===== config.mk =====
export PLATFORM = asap7
export DESIGN_NAME = int_core_handler
export DESIGN_NICKNAME = d
export VERILOG_FILES = /design/src/rtl/int_core_handler.sv
export SDC_FILE = /design/constraint.sdc
export NUM_CORES = 1
export LEC_CHECK = 0
export BUFFER_PORTS_ARGS = -buffer_cell BUFx2_ASAP7_75t_R
export CORE_MARGIN = 2
export CORE_UTILIZATION = 40
export CORNER = BC
export DETAILED_ROUTE_END_ITERATION = 8
export GPL_ROUTABILITY_DRIVEN = 0
export PLACE_DENSITY = 0.75
export SYNTH_ARGS = -nofsm -noshare
export SYNTH_HDL_FRONTEND = slang
export SYNTH_SLANG_ARGS = --single-unit

===== constraint.sdc =====
# times in ps, capacitances in fF
create_clock -name CLK -period 180 [get_ports CLK]
set_input_delay 54 -clock CLK [delete_from_list [all_inputs] [get_ports CLK]]
set_output_delay 54 -clock CLK [all_outputs]
set_load 5 [all_outputs]

===== src/rtl/int_core_handler.sv =====
// ----------------------------------------------------------------------------
// int_core_handler
//
// Interrupt entry/exit sequencer sitting between an interrupt controller and a
// simple core. On an enabled request it waits for an instruction boundary,
// pushes the return address, loads the vector address into the core PC and
// runs the handler. On RETI it pops the return address back into the PC.
// Nesting is not supported: requests are ignored while a handler runs.
//
// Optional feature (compile-time macro INT_MASK_EN):
//   Adds a 16-bit per-interrupt mask register (reset 16'hFFFF) written through
//   MASK_WE / MASK_DATA. A request is only accepted if its mask bit is set.
//   Without the macro, the mask ports and register do not exist.
//
// Parameters
//   PC_WIDTH            width of every program-counter path
//   VECTOR_BASE         address of the vector for interrupt 0
//   VECTOR_STRIDE_LOG2  log2 of the spacing between vector entries
//
// Ports
//   CLK             clock, rising edge
//   RESET           asynchronous reset, active low
//   INT2COR         level request from the interrupt controller
//   NUM_INT[3:0]    requesting interrupt number, valid with INT2COR
//   GIE             global interrupt enable
//   INSTR_DONE      core is at an instruction boundary
//   PC_IN           core return address, valid with INSTR_DONE
//   RETI            return-from-interrupt pulse from the core
//   STACK_READY     stack accepts the push / returns pop data this cycle
//   STACK_DATA_IN   pop data
//   MASK_WE         mask register write strobe        (INT_MASK_EN only)
//   MASK_DATA[15:0] mask register write data          (INT_MASK_EN only)
//   STACK_PUSH      push request, held until STACK_READY
//   STACK_POP       pop request, held until STACK_READY
//   STACK_DATA_OUT  saved return address
//   PC_LOAD         one-cycle pulse: core loads PC_OUT
//   PC_OUT          vector address or restored return address
//   CORE_STALL      core frozen while this block owns the PC
//   INT_ACK         one-cycle acknowledge to the source
//   IN_SERVICE      a handler is running
//   ACTIVE_NUM[3:0] number of the interrupt being serviced
// ----------------------------------------------------------------------------
// State table
//   state       | meaning
//   ------------+--------------------------------------------------------------
//   IDLE        | waiting for an enabled request
//   WAIT_BOUND  | request committed, waiting for an instruction boundary
//   PUSH        | pushing the return address, core stalled
//   VECTOR      | one cycle: load vector address, acknowledge source
//   SERVICE     | handler running, waiting for RETI
//   POP         | popping the return address, core stalled
//   RESTORE     | one cycle: load popped return address
// ----------------------------------------------------------------------------
module int_core_handler #(
    parameter int          PC_WIDTH           = 16,
    parameter int unsigned VECTOR_BASE        = 16'h0010,
    parameter int          VECTOR_STRIDE_LOG2 = 2
) (
    input  logic                CLK,
    input  logic                RESET,
    input  logic                INT2COR,
    input  logic [3:0]          NUM_INT,
    input  logic                GIE,
    input  logic                INSTR_DONE,
    input  logic [PC_WIDTH-1:0] PC_IN,
    input  logic                RETI,
    input  logic                STACK_READY,
    input  logic [PC_WIDTH-1:0] STACK_DATA_IN,
`ifdef INT_MASK_EN
    input  logic                MASK_WE,
    input  logic [15:0]         MASK_DATA,
`endif
    output logic                STACK_PUSH,
    output logic                STACK_POP,
    output logic [PC_WIDTH-1:0] STACK_DATA_OUT,
    output logic                PC_LOAD,
    output logic [PC_WIDTH-1:0] PC_OUT,
    output logic                CORE_STALL,
    output logic                INT_ACK,
    output logic                IN_SERVICE,
    output logic [3:0]          ACTIVE_NUM
);

    localparam logic [2:0] S_IDLE       = 3'd0;
    localparam logic [2:0] S_WAIT_BOUND = 3'd1;
    localparam logic [2:0] S_PUSH       = 3'd2;
    localparam logic [2:0] S_VECTOR     = 3'd3;
    localparam logic [2:0] S_SERVICE    = 3'd4;
    localparam logic [2:0] S_POP        = 3'd5;
    localparam logic [2:0] S_RESTORE    = 3'd6;

    logic [2:0]          state;
    logic [2:0]          state_nxt;
    logic [3:0]          active_num;
    logic [PC_WIDTH-1:0] ret_addr;
    logic [PC_WIDTH-1:0] pop_data;
    logic [PC_WIDTH-1:0] vec_addr;
    logic                req_ok;

`ifdef INT_MASK_EN
    logic [15:0] mask;

    always_ff @(posedge CLK or negedge RESET) begin
        if (!RESET) begin
            mask <= 16'hFFFF;
        end else if (MASK_WE) begin
            mask <= MASK_DATA;
        end
    end

    assign req_ok = INT2COR & GIE & mask[NUM_INT];
`else
    assign req_ok = INT2COR & GIE;
`endif

    // Sum is taken at PC_WIDTH so it wraps modulo 2^PC_WIDTH.
    assign vec_addr = PC_WIDTH'(VECTOR_BASE)
                    + (PC_WIDTH'(active_num) << VECTOR_STRIDE_LOG2);

    always_comb begin
        state_nxt = state;
        case (state)
            S_IDLE:       if (req_ok)      state_nxt = S_WAIT_BOUND;
            S_WAIT_BOUND: if (INSTR_DONE)  state_nxt = S_PUSH;
            S_PUSH:       if (STACK_READY) state_nxt = S_VECTOR;
            S_VECTOR:                      state_nxt = S_SERVICE;
            S_SERVICE:    if (RETI)        state_nxt = S_POP;
            S_POP:        if (STACK_READY) state_nxt = S_RESTORE;
            S_RESTORE:                     state_nxt = S_IDLE;
            default:                       state_nxt = S_IDLE;
        endcase
    end

    always_ff @(posedge CLK or negedge RESET) begin
        if (!RESET) begin
            state      <= S_IDLE;
            active_num <= '0;
            ret_addr   <= '0;
            pop_data   <= '0;
        end else begin
            state <= state_nxt;
            if (state == S_IDLE && req_ok) begin
                active_num <= NUM_INT;
            end
            // Only a boundary seen in WAIT_BOUND counts; one coinciding with
            // the request in IDLE is deliberately not captured.
            if (state == S_WAIT_BOUND && INSTR_DONE) begin
                ret_addr <= PC_IN;
            end
            if (state == S_POP && STACK_READY) begin
                pop_data <= STACK_DATA_IN;
            end
        end
    end

    // All control outputs decode straight from the state register so that an
    // asynchronous reset drops them in the same instant.
    always_comb begin
        PC_OUT = '0;
        case (state)
            S_VECTOR:  PC_OUT = vec_addr;
            S_RESTORE: PC_OUT = pop_data;
            default:   PC_OUT = '0;
        endcase
    end

    assign STACK_PUSH     = (state == S_PUSH);
    assign STACK_POP      = (state == S_POP);
    assign PC_LOAD        = (state == S_VECTOR) || (state == S_RESTORE);
    assign INT_ACK        = (state == S_VECTOR);
    assign IN_SERVICE     = (state == S_SERVICE);
    assign CORE_STALL     = (state == S_PUSH) || (state == S_VECTOR) ||
                            (state == S_POP)  || (state == S_RESTORE);
    assign STACK_DATA_OUT = ret_addr;
    assign ACTIVE_NUM     = active_num;

endmodule


Yosys cells after proc, flatten, opt, wreduce, memory -nomap -nowiden
Index checks and enable logic that the tools add are counted.

word-level totals
  flip-flop bits (word level) = 39
  input bits = 43
  output and inout bits = 42
  word-level logic and storage cells = 33

operators by class
  add/subtract/negate cells = 1
  equality and inequality tests = 11
  muxes and demuxes = 7
  bitwise operators = 1
  reductions and logical operators = 9

operator list
  kind                                                                   number
  16-bit case mux with 2 select lines                                    1
  3-bit case mux with 6 select lines                                     1
  3-bit 2-to-1 mux                                                       5
  2-bit != test, second input constant                                   5
  3-bit equality test, second input constant                             3
  5-bit by 6-bit adder with 7-bit output, first input constant           1
  3-bit by 2-bit equality test with 1-bit output, second input constant  2
  5-bit AND reduction                                                    1
  1-bit logical OR                                                       4
  3-bit by 1-bit equality test with 1-bit output, second input constant  1
  1-bit logical AND                                                      3
  3-bit zero test                                                        1
  1-bit AND                                                              1

Longest topological paths before layout
Gate-level depths: netlist (run 1).

  word-level depth = 4
  mapped depth = 6
  mapped depth without buffers = 4

Worst setup path before layout (run 1)
OpenSTA, ideal clock, no wires.

  kind = reg-to-output
  start point = register state[1]
  end point = output port PC_LOAD
  data arrival time = 149.4 ps
  required time = 126.0 ps
  setup slack = -23.4 ps
  stages on the path, launching flop included = 6
  path buffers = 3
  cells stage by stage = DFFASRHQNx1 > BUFx2 > OR3x1 > BUFx3 > BUFx4f > NAND2x1

between the ends
  cells in the longest elaborated chain, start to end = 2
  elaborated cells on any way between the ends = 3
  classes of those cells = eq/ne: 2; reduce/logical: 1

RTL lines
  element                                                                                       RTL line  source
  start, declared                                                                               92        logic [2:0] state;
  start signal, assigned                                                                        141       state <= state_nxt;
  3-bit by 2-bit equality test with 1-bit output / 3-bit equality test (equally long branches)  169       assign PC_LOAD = (state == S_VECTOR) || (state == S_RESTORE);
  1-bit logical OR (*)                                                                          169
  end, declared                                                                                 76        output logic PC_LOAD,

Every way passes the cells marked *; elsewhere a longest branch is shown, timed or not.

Worst setup path in the final report (run 1)
  start point = register state[0]
  end point = output port PC_OUT[15]

between the ends
  cells in the longest elaborated chain, start to end = 2
  elaborated cells on any way between the ends = 3
  classes of those cells = eq/ne: 2; mux: 1

RTL lines
  element                                                                                       RTL line  source
  3-bit equality test / 3-bit by 2-bit equality test with 1-bit output (equally long branches)  160       case (state)
  16-bit case mux with 2 select lines (*)                                                       160
  end, declared                                                                                 77        output logic [PC_WIDTH-1:0] PC_OUT,

Marks and branches as above.

==> flow_summary.toml, run 1 <==
[finish]
drive_above_1_share_pct = 47.9
multi_input_area_sq_um = 11.3
layout_common_cells = "BUFx2, DFFASRHQNx1, TIEHIx1"
final_core_util_pct = 60.6
regArea_sq_um = 14.8
layout_commonest_cell = "BUFx2"
syn_to_final_growth_pct = 44.0
n_fill_cell = 363
nNetsFinal = 377
diodes = 0
fin_area_sq_um = 40.8

[timing]
maxSlewViolCount = 0
setup_ws_ps = -52.7
slew_headroom_pct = 60.6
skew_ps = 3.47
hold_violations = 0
setup_viol = 39
fin_tns_setup_ps = -1246
max_freq_ghz = 4.30
rsz0062_at_grt = "true"
fin_crit_sh_pct = 129
tightest_slew_ps = 126
min_period_ps = 233

[worst_hold_path]
hold_path_end = "STACK_DATA_OUT[12]$_DFFE_PN0P_"
hold_depth = 2
min_from = "PC_IN[12]"
holdCritPathClass = "in -> reg"

[floorplanning]
start_util_pct = 42.1
rows = 30
die_area_sq_um = 154
die_w_um = 12.4
io_pins = 85
core_area_sq_um = 67.4
die_h_um = 12.4

[power_and_ir_drop]
finalPower_mw = 2.00
cellLeakagePower_nw = 21.8
ir_drop_uv = 7490
power.density_mw_per_mm2 = 49100

[worst_setup_path]
cp-startpoint = "state[0]$_DFFE_PN0P_"
r2r_end = "pop_data[12]$_DFFE_PN0P_"
cp-start-kind = "flip-flop"
crit_family = "flip-flops"
critPathSlowestCell = "DFFASRHQNx1"
end_kind = "output port"
ff2ff_path_depth = 6
rr_startpoint = "state[0]$_DFFE_PN0P_"
crit_fanout = 8
cp.required_ps = 126
slowest_delay_ps = 56
worstPathArrival_ps = 179
crit_chain = "INVx4 > OR3x2 > BUFx6f > NOR2x1 > BUFx3"
path_class = "reg -> out"
critical_path_buf_inv_count = 3
r2r_slack_ps = -14

[routing]
top_layer = "M5"
via_count = 2153
route.m4.wl_um = 103
first_pass_iters = 4
via_per_inst = 5.46
ant_nets = 0
m2Wirelength_um = 241
wl_per_cell_um = 1.71
drc_errors = 0
drtIter0Drc = 54
m3_length_um = 284
wirelength_um = 674

[placement]
portBuffers = 84
dpl_cell_area_sq_um = 38.1
post-dp-hpwl_um = 532

[cts]
cts_buffers = 5
cts_tree = "done"
clock_path_buffers = 2
cts_root_buf = "BUFx2"
clock_latency_ps = 38
path_clk_slew_ps = 26
hold_buffers = 0
cts.sinks = 39
h-tree-depth = 2

[synthesis]
yosysWarningCount = 1
syn_inst = 193
syn_area_per_cell_sq_um = 0.147
synth-compound-area-share_pct = 16.6
syn-cell-area_sq_um = 28.4
synth_simple_gate_area_share_pct = 20.9
synthAdderAreaFrac_pct = 0
yosys.cell_types.count = 25
synth-seq-cells = 39
synth_xor_area_share_pct = 1.13
seq_area_frac_synth_pct = 52.1
synth_comb_area_leader = "simple AND/OR/NAND/NOR gates"

[run]
cap_violations = 0

[grt]
grt.overflow.total = 0
grt_pass1_wl_um = 1070
grt_pass1_vias = 2111
track_usage_pct = 5.35
grt_max_degree = 40

[run_status]
status = "finished, violations left"
violations = "negative setup slack"
-- layout make-up --
cell class | instances | area share [%]
Tap cell | 60 | 4.29
Multi-Input combinational cell | 114 | 27.7
Clock buffer | 6 | 1.07
Sequential cell | 39 | 36.2
Tie cell | 39 | 4.18
Inverter | 27 | 3.14
Clock inverter | 1 | 0.179
Timing Repair Buffer | 108 | 23.2
-- power by group --
group	internal, mW	total [mW]	switching (mW)
registers	0.559	0.708	0.149
logic	0.580	1.15	0.565
clock network	0.0478	0.151	0.103
-- cells by family after synthesis --
group / after synthesis
AND/OR/NAND/NOR: 67
AO/OA/AOI/OAI: 45
flip-flops: 39
buffers and inverters: 39
XOR/XNOR: 2
other: 1
-- metal layers --
layer / track usage [%] / up-vias
M4: 3.82 / 39
M6: 0 / 0
M2: 10.9 / 1121
M7: 0 / -
M5: 2.12 / 0
M3: 9.68 / 144
M1: - / 849
-- cells in the mapped netlist --
| cell | n | area share (%) |
|---|---|---|
| DFFASRHQNx1 | 39 | 52 |
| NOR2x1 | 32 | 9.9 |
| INVx1 | 26 | 4.0 |
| NAND2x1 | 17 | 5.2 |
| OA21x2 | 16 | 5.8 |
| AO21x1 | 11 | 3.4 |
| AO21x2 | 10 | 3.6 |
| AND3x1 | 7 | 2.2 |
| BUFx3 | 5 | 1.5 |
| BUFx6f | 5 | 2.6 |
| OAI22x1 | 4 | 2.1 |
| OR3x1 | 4 | 1.2 |
| AND2x2 | 3 | 0.93 |
| OAI21x1 | 2 | 0.82 |
| XNOR2x2 | 2 | 1.1 |
| AND4x1 | 1 | 0.36 |
| AND4x2 | 1 | 0.41 |
| AO32x1 | 1 | 0.41 |
| BUFx2 | 1 | 0.26 |
| BUFx4f | 1 | 0.41 |
| INVx4 | 1 | 0.31 |
| OA22x2 | 1 | 0.51 |
| OR2x2 | 1 | 0.31 |
| OR4x2 | 1 | 0.41 |
| TIEHIx1 | 1 | 0.15 |
-- stage by stage --
step | cells | hold WS [ps] | worst slack, ps
2_1_floorplan | 231 | 37.1 | -12.7
3_3_place_gp | 377 | 49.2 | -9.33
3_5_place_dp | 377 | 49.4 | -10.9
4_1_cts | 388 | 23.8 | -53.5
5_1_grt | 394 | 21.9 | -59.4
6_report | 394 | 25.0 | -52.7
-- worst max-delay path by stage --
| stage | slack (ps) | end | depth (start not counted) |
|---|---|---|---|
| 2_1_floorplan | -13 | PC_OUT[6] | 5 |
| 3_3_place_gp | -9 | PC_OUT[4] | 5 |
| 3_5_place_dp | -11 | PC_OUT[4] | 5 |
| 4_1_cts | -53 | PC_OUT[4] | 5 |
| 5_1_grt | -59 | PC_OUT[3] | 5 |
| 6_report | -53 | PC_OUT[15] | 5 |
-- flip-flops by register name, summed over array words and instances (netlist names) --
register,count
ACTIVE_NUM,4
STACK_DATA_OUT,16
pop_data,16
state,3
-- timing repair --
| action | CTS | global route |
|---|---|---|
| setup buffers | 3 | 6 |
| gates resized for setup | 42 | 16 |
| setup endpoints to repair | 34 | 42 |
| cloned | 3 | 0 |
| pin swaps | 2 | 3 |
Power figures use the tool's default switching activity.
==> run 2, diff against run 1 <==
--- a/config.mk
+++ b/config.mk
@@ -11,7 +11,7 @@
 export CORNER = BC
 export DETAILED_ROUTE_END_ITERATION = 8
 export GPL_ROUTABILITY_DRIVEN = 0
-export PLACE_DENSITY = 0.75
+export PLACE_DENSITY = 0.73
 export SYNTH_ARGS = -nofsm -noshare
 export SYNTH_HDL_FRONTEND = slang
 export SYNTH_SLANG_ARGS = --single-unit
==> constraint.sdc (replaced) <==
# times in ps, capacitances in fF
create_clock -name CLK -period 280 [get_ports CLK]
set_input_delay 84 -clock CLK [delete_from_list [all_inputs] [get_ports CLK]]
set_output_delay 84 -clock CLK [all_outputs]
set_load 5 [all_outputs]
==> run 2 against run 1 <==
- the run now ends clean
- sequential cell count stayed put
- non-clock buffer count fell by 17
- combinational power shrank 44%
- worst hold slack improved by 25 ps
- critical path type unchanged
- critical endpoint is now PC_OUT[6]
- largest power group unchanged
==> flow_summary.toml, run 2 (synthesized netlist as in run 1, its figures left out) <==
[placement]
portBuffers = 84
post-dp-hpwl_um = 505

[timing]
skew_ps = 2.68
fin_tns_setup_ps = 0
fin_crit_sh_pct = 96.9
hold_violations = 0
max_freq_ghz = 3.68
setup_viol = 0
whs_ps = 50.4
slew_headroom_pct = 61.0
tightest_slew_ps = 125
min_period_ps = 271
rsz0062_at_grt = "false"
maxSlewViolCount = 0

[worst_hold_path]
hold_depth = 2
min_from = "pop_data[7]$_DFFE_PN0P_"
holdCritPathClass = "reg -> reg"
hold_path_end = "pop_data[7]$_DFFE_PN0P_"

[power_and_ir_drop]
ir_drop_uv = 5090
power.density_mw_per_mm2 = 32000
cellLeakagePower_nw = 18.0

[worst_setup_path]
cp-start-kind = "flip-flop"
crit_family = "flip-flops"
path_class = "reg -> out"
end_kind = "output port"
ff2ff_path_depth = 6
cp-startpoint = "state[0]$_DFFE_PN0P_"
critPathSlowestCell = "DFFASRHQNx1"
critical_path_buf_inv_count = 2
r2r_end = "pop_data[11]$_DFFE_PN0P_"
worstPathArrival_ps = 187
cp.required_ps = 196
rr_startpoint = "state[0]$_DFFE_PN0P_"
crit_chain = "BUFx3 > OR3x1 > OR3x1 > OAI21x1 > BUFx3"
slowest_delay_ps = 54
r2r_slack_ps = 64
crit_fanout = 2

[routing]
via_per_inst = 5.43
drtIter0Drc = 64
first_pass_iters = 3
via_count = 2052
wl_per_cell_um = 1.67
ant_nets = 0
wirelength_um = 633
drc_errors = 0

[floorplanning]
die_h_um = 12.4
core_area_sq_um = 67.4
start_util_pct = 42.1
io_pins = 85
rows = 30
die_area_sq_um = 154
die_w_um = 12.4

[grt]
track_usage_pct = 5.12
grt_pass1_wl_um = 1020
grt.overflow.total = 0
grt_pass1_vias = 1994
grt_max_degree = 40

[cts]
cts.sinks = 39
cts_tree = "done"
clock_path_buffers = 2
hold_buffers = 0
path_clk_slew_ps = 27
cts_buffers = 5
clock_latency_ps = 38
cts_root_buf = "BUFx2"
h-tree-depth = 2

[run]
cap_violations = 0

[finish]
layout_common_cells = "BUFx2, DFFASRHQNx1, TIEHIx1"
drive_above_1_share_pct = 42.5
syn_to_final_growth_pct = 34.2
diodes = 0
layout_commonest_cell = "BUFx2"
n_fill_cell = 395
nNetsFinal = 360

[run_status]
status = "finished clean"
[run 2: changes by cell type in the layout (fill, tap and decap cells not counted), moves of 3 or more]
cell / delta
BUFx6f: -14
NOR2x2: -3
BUFx3: -25
NAND2x2: -3
BUFx2: +21
NAND2x1: +3
NOR2x1: +3
[run 2: metal layers]
layer / vias to the layer above / wire, um / track usage [%]
M7: - / 0 / 0
M6: 0 / 0 / 0
M5: 0 / 55 / 2.65
M4: 40 / 95 / 3.74
M3: 115 / 246 / 8.41
M2: 1081 / 236 / 10.8
M1: 816 / - / -
[run 2: cell type report]
type	count	area [sq um]	area share, %
inverters	27	1.22	3.22
clock buffers	7	0.671	1.76
flip-flops and latches	39	14.8	38.8
clock inverters	1	0.0875	0.230
well taps	60	1.75	4.60
repair buffers	91	6.90	18.1
tie cells	39	1.71	4.48
multi-input cells	114	10.9	28.8
[run 2: worst reg2reg max path, stage by stage, from the launching register on]
cell,delay [ps]
DFFASRHQNx1,54
BUFx3,19
BUFx3,17
OR4x2,32
BUFx3,30
NAND2x1,34
OA21x2,18
[run 2: how the worst max path moves through the flow]
stage / slack (ps) / to / cells past startpoint
floorplan: 47 / PC_LOAD / 5
global placement: 47 / PC_OUT[4] / 5
detailed placement: 45 / PC_OUT[4] / 5
CTS: 2 / PC_OUT[5] / 5
global route: 0.1 / PC_OUT[4] / 5
finish: 9 / PC_OUT[6] / 5
[run 2: per-stage QoR]
step / total power, mW / util (%) / setup WS [ps] / area [sq um] / std cells
floorplan: 0.964 / - / 46.6 / 30.0 / 231
global placement: 1.09 / 55.0 / 46.6 / 37.1 / 369
detailed placement: 1.09 / 55.0 / 44.9 / 37.1 / 369
CTS: 1.22 / 56.3 / 2.29 / 37.9 / 378
global route: 1.26 / 56.5 / 0.0995 / 38.1 / 378
finish: 1.22 / 56.5 / 8.58 / 38.1 / 378
[run 2: power breakdown]
part	total [mW]	leakage [nW]	internal, mW	switching [mW]
Sequential	0.449	4.63	0.359	0.0898
Combinational	0.643	12.8	0.301	0.342
Clock	0.125	0.554	0.0551	0.0697
[run 2: timing repair]
action                                  CTS  global route
pin swaps                                 0             0
resized for setup                         0             8
endpoints found under the setup margin    3            17
setup buffers                             1             0
==> run 3, diff against run 2 <==
==> constraint.sdc (replaced) <==
# times in ps, capacitances in fF
create_clock -name CLK -period 320 [get_ports CLK]
set_input_delay 96 -clock CLK [delete_from_list [all_inputs] [get_ports CLK]]
set_output_delay 96 -clock CLK [all_outputs]
set_load 5 [all_outputs]
==> run 3 against run 2 <==
- routed wire length decreased by 1.3%
- critical endpoint is now PC_LOAD
- setup slack gained 3.1 ps
- cell area decreased by 0.61%
- power shrank 13%
- via count decreased by 0.39%
- largest power group unchanged
- sequential power shrank 11%
==> flow_summary.toml, run 3 (synthesized netlist as in run 1, its figures left out) <==
[worst_setup_path]
crit_chain = "INVx4 > OR3x1 > BUFx6f > NAND2x1 > BUFx2"
slowest_delay_ps = 61
ff2ff_path_depth = 5
cp-start-kind = "flip-flop"
end_kind = "output port"
path_class = "reg -> out"
worstPathArrival_ps = 212
crit_fanout = 13
rr_startpoint = "state[1]$_DFFE_PN0P_"
critPathSlowestCell = "DFFASRHQNx1"
cp-startpoint = "state[0]$_DFFE_PN0P_"
cp.required_ps = 224

[routing]
first_pass_iters = 3
via_count = 2044
drtIter0Drc = 81
drc_errors = 0
ant_nets = 0
via_per_inst = 5.44
wirelength_um = 625
wl_per_cell_um = 1.66

[timing]
max_freq_ghz = 3.24
hold_violations = 0
rsz0062_at_grt = "false"
tightest_slew_ps = 122
skew_ps = 2.84
min_period_ps = 308
slew_headroom_pct = 61.8
fin_tns_setup_ps = 0
maxSlewViolCount = 0
setup_viol = 0
fin_crit_sh_pct = 96.4

[run_status]
status = "finished clean"

[grt]
track_usage_pct = 5.03
grt.overflow.total = 0
grt_pass1_wl_um = 1000
grt_max_degree = 40
grt_pass1_vias = 1934

[floorplanning]
die_area_sq_um = 154
core_area_sq_um = 67.4
start_util_pct = 42.1
io_pins = 85
rows = 30
die_h_um = 12.4
die_w_um = 12.4

[placement]
dp.cells = 365
portBuffers = 84
post-dp-hpwl_um = 508
dpl_cell_area_sq_um = 36.8

[cts]
cts_tree = "done"
h-tree-depth = 2
cts_root_buf = "BUFx2"
clock_latency_ps = 38
clock_path_buffers = 2
path_clk_slew_ps = 27
cts_buffers = 5
hold_buffers = 0
post_cts_resized = 0
cts.sinks = 39

[finish]
fin_area_sq_um = 37.8
syn_to_final_growth_pct = 33.4
nNetsFinal = 358
layout_commonest_cell = "BUFx2"
layout_common_cells = "BUFx2, DFFASRHQNx1, TIEHIx1"
fin_cells = 376
drive_above_1_share_pct = 42.1
diodes = 0

[run]
cap_violations = 0

[power_and_ir_drop]
ir_drop_uv = 4290
power.density_mw_per_mm2 = 28100
finalPower_mw = 1.06
cellLeakagePower_nw = 17.5

[worst_hold_path]
min_from = "pop_data[10]$_DFFE_PN0P_"
hold_depth = 2
holdCritPathClass = "reg -> reg"
[run 3: cell count changes in the layout (fill, tap and decap cells not counted), sizes merged]
cell,change
BUF,-2
[run 3: per-stage QoR]
step,utilization [%],setup slack [ps],hold WS [ps]
finish,56.2,11.7,50.5
detailed placement,54.6,46.8,49.4
global placement,54.6,51.6,49.2
global route,56.2,4.49,51.5
floorplan,-,74.6,48.1
CTS,55.8,2.23,50.5
[run 3: worst max-delay path, delay by kind of cell, from the launching register on]
| kind | cells | cell delay (ps) |
|---|---|---|
| buffers and inverters | 3 | 60 |
| DFF | 1 | 61 |
| and+or+nand+nor | 2 | 48 |
[run 3: what timing repair did]
item	in CTS	in global routing
setup buffers	0	3
setup endpoints to repair	0	13
endpoints found under the hold margin	0	0
[run 3: per-layer routing]
layer | global-route usage [%] | vias to the layer above | wire length, um
M3 | 8.19 | 127 | 249
M5 | 2.28 | 0 | 48
M6 | 0 | 0 | 0
M1 | - | 812 | -
M7 | 0 | - | 0
M2 | 10.8 | 1064 | 227
M4 | 3.90 | 41 | 100
[run 3: layout make-up]
class                           instances  area (sq um)
Clock buffer                            7         0.714
Clock inverter                          1        0.0875
Fill cell                             395          29.5
Inverter                               27          1.22
Multi-Input combinational cell        114          10.9
Sequential cell                        39          14.8
Tap cell                               60          1.75
Tie cell                               39          1.71
Timing Repair Buffer                   89          6.62
[run 3: path summary, 6_finish.rpt]
check | end | slack (ps)
setup reg to reg | pop_data[11]$_DFFE_PN0P_ | 99
setup / recovery | PC_LOAD | 12
hold reg to reg | pop_data[10]$_DFFE_PN0P_ | 51
min in group asynchronous | pop_data[9]$_DFFE_PN0P_ | 75
hold / removal | pop_data[10]$_DFFE_PN0P_ | 51
max in group asynchronous | state[1]$_DFFE_PN0P_ | 219
[run 3: power breakdown]
| part | switching, mW | leakage [nW] | internal, mW |
|---|---|---|---|
| Sequential | 0.0836 | 4.63 | 0.314 |
| Clock | 0.0617 | 0.587 | 0.0513 |
| Combinational | 0.294 | 12.3 | 0.258 |
| Total | 0.439 | 17.5 | 0.623 |
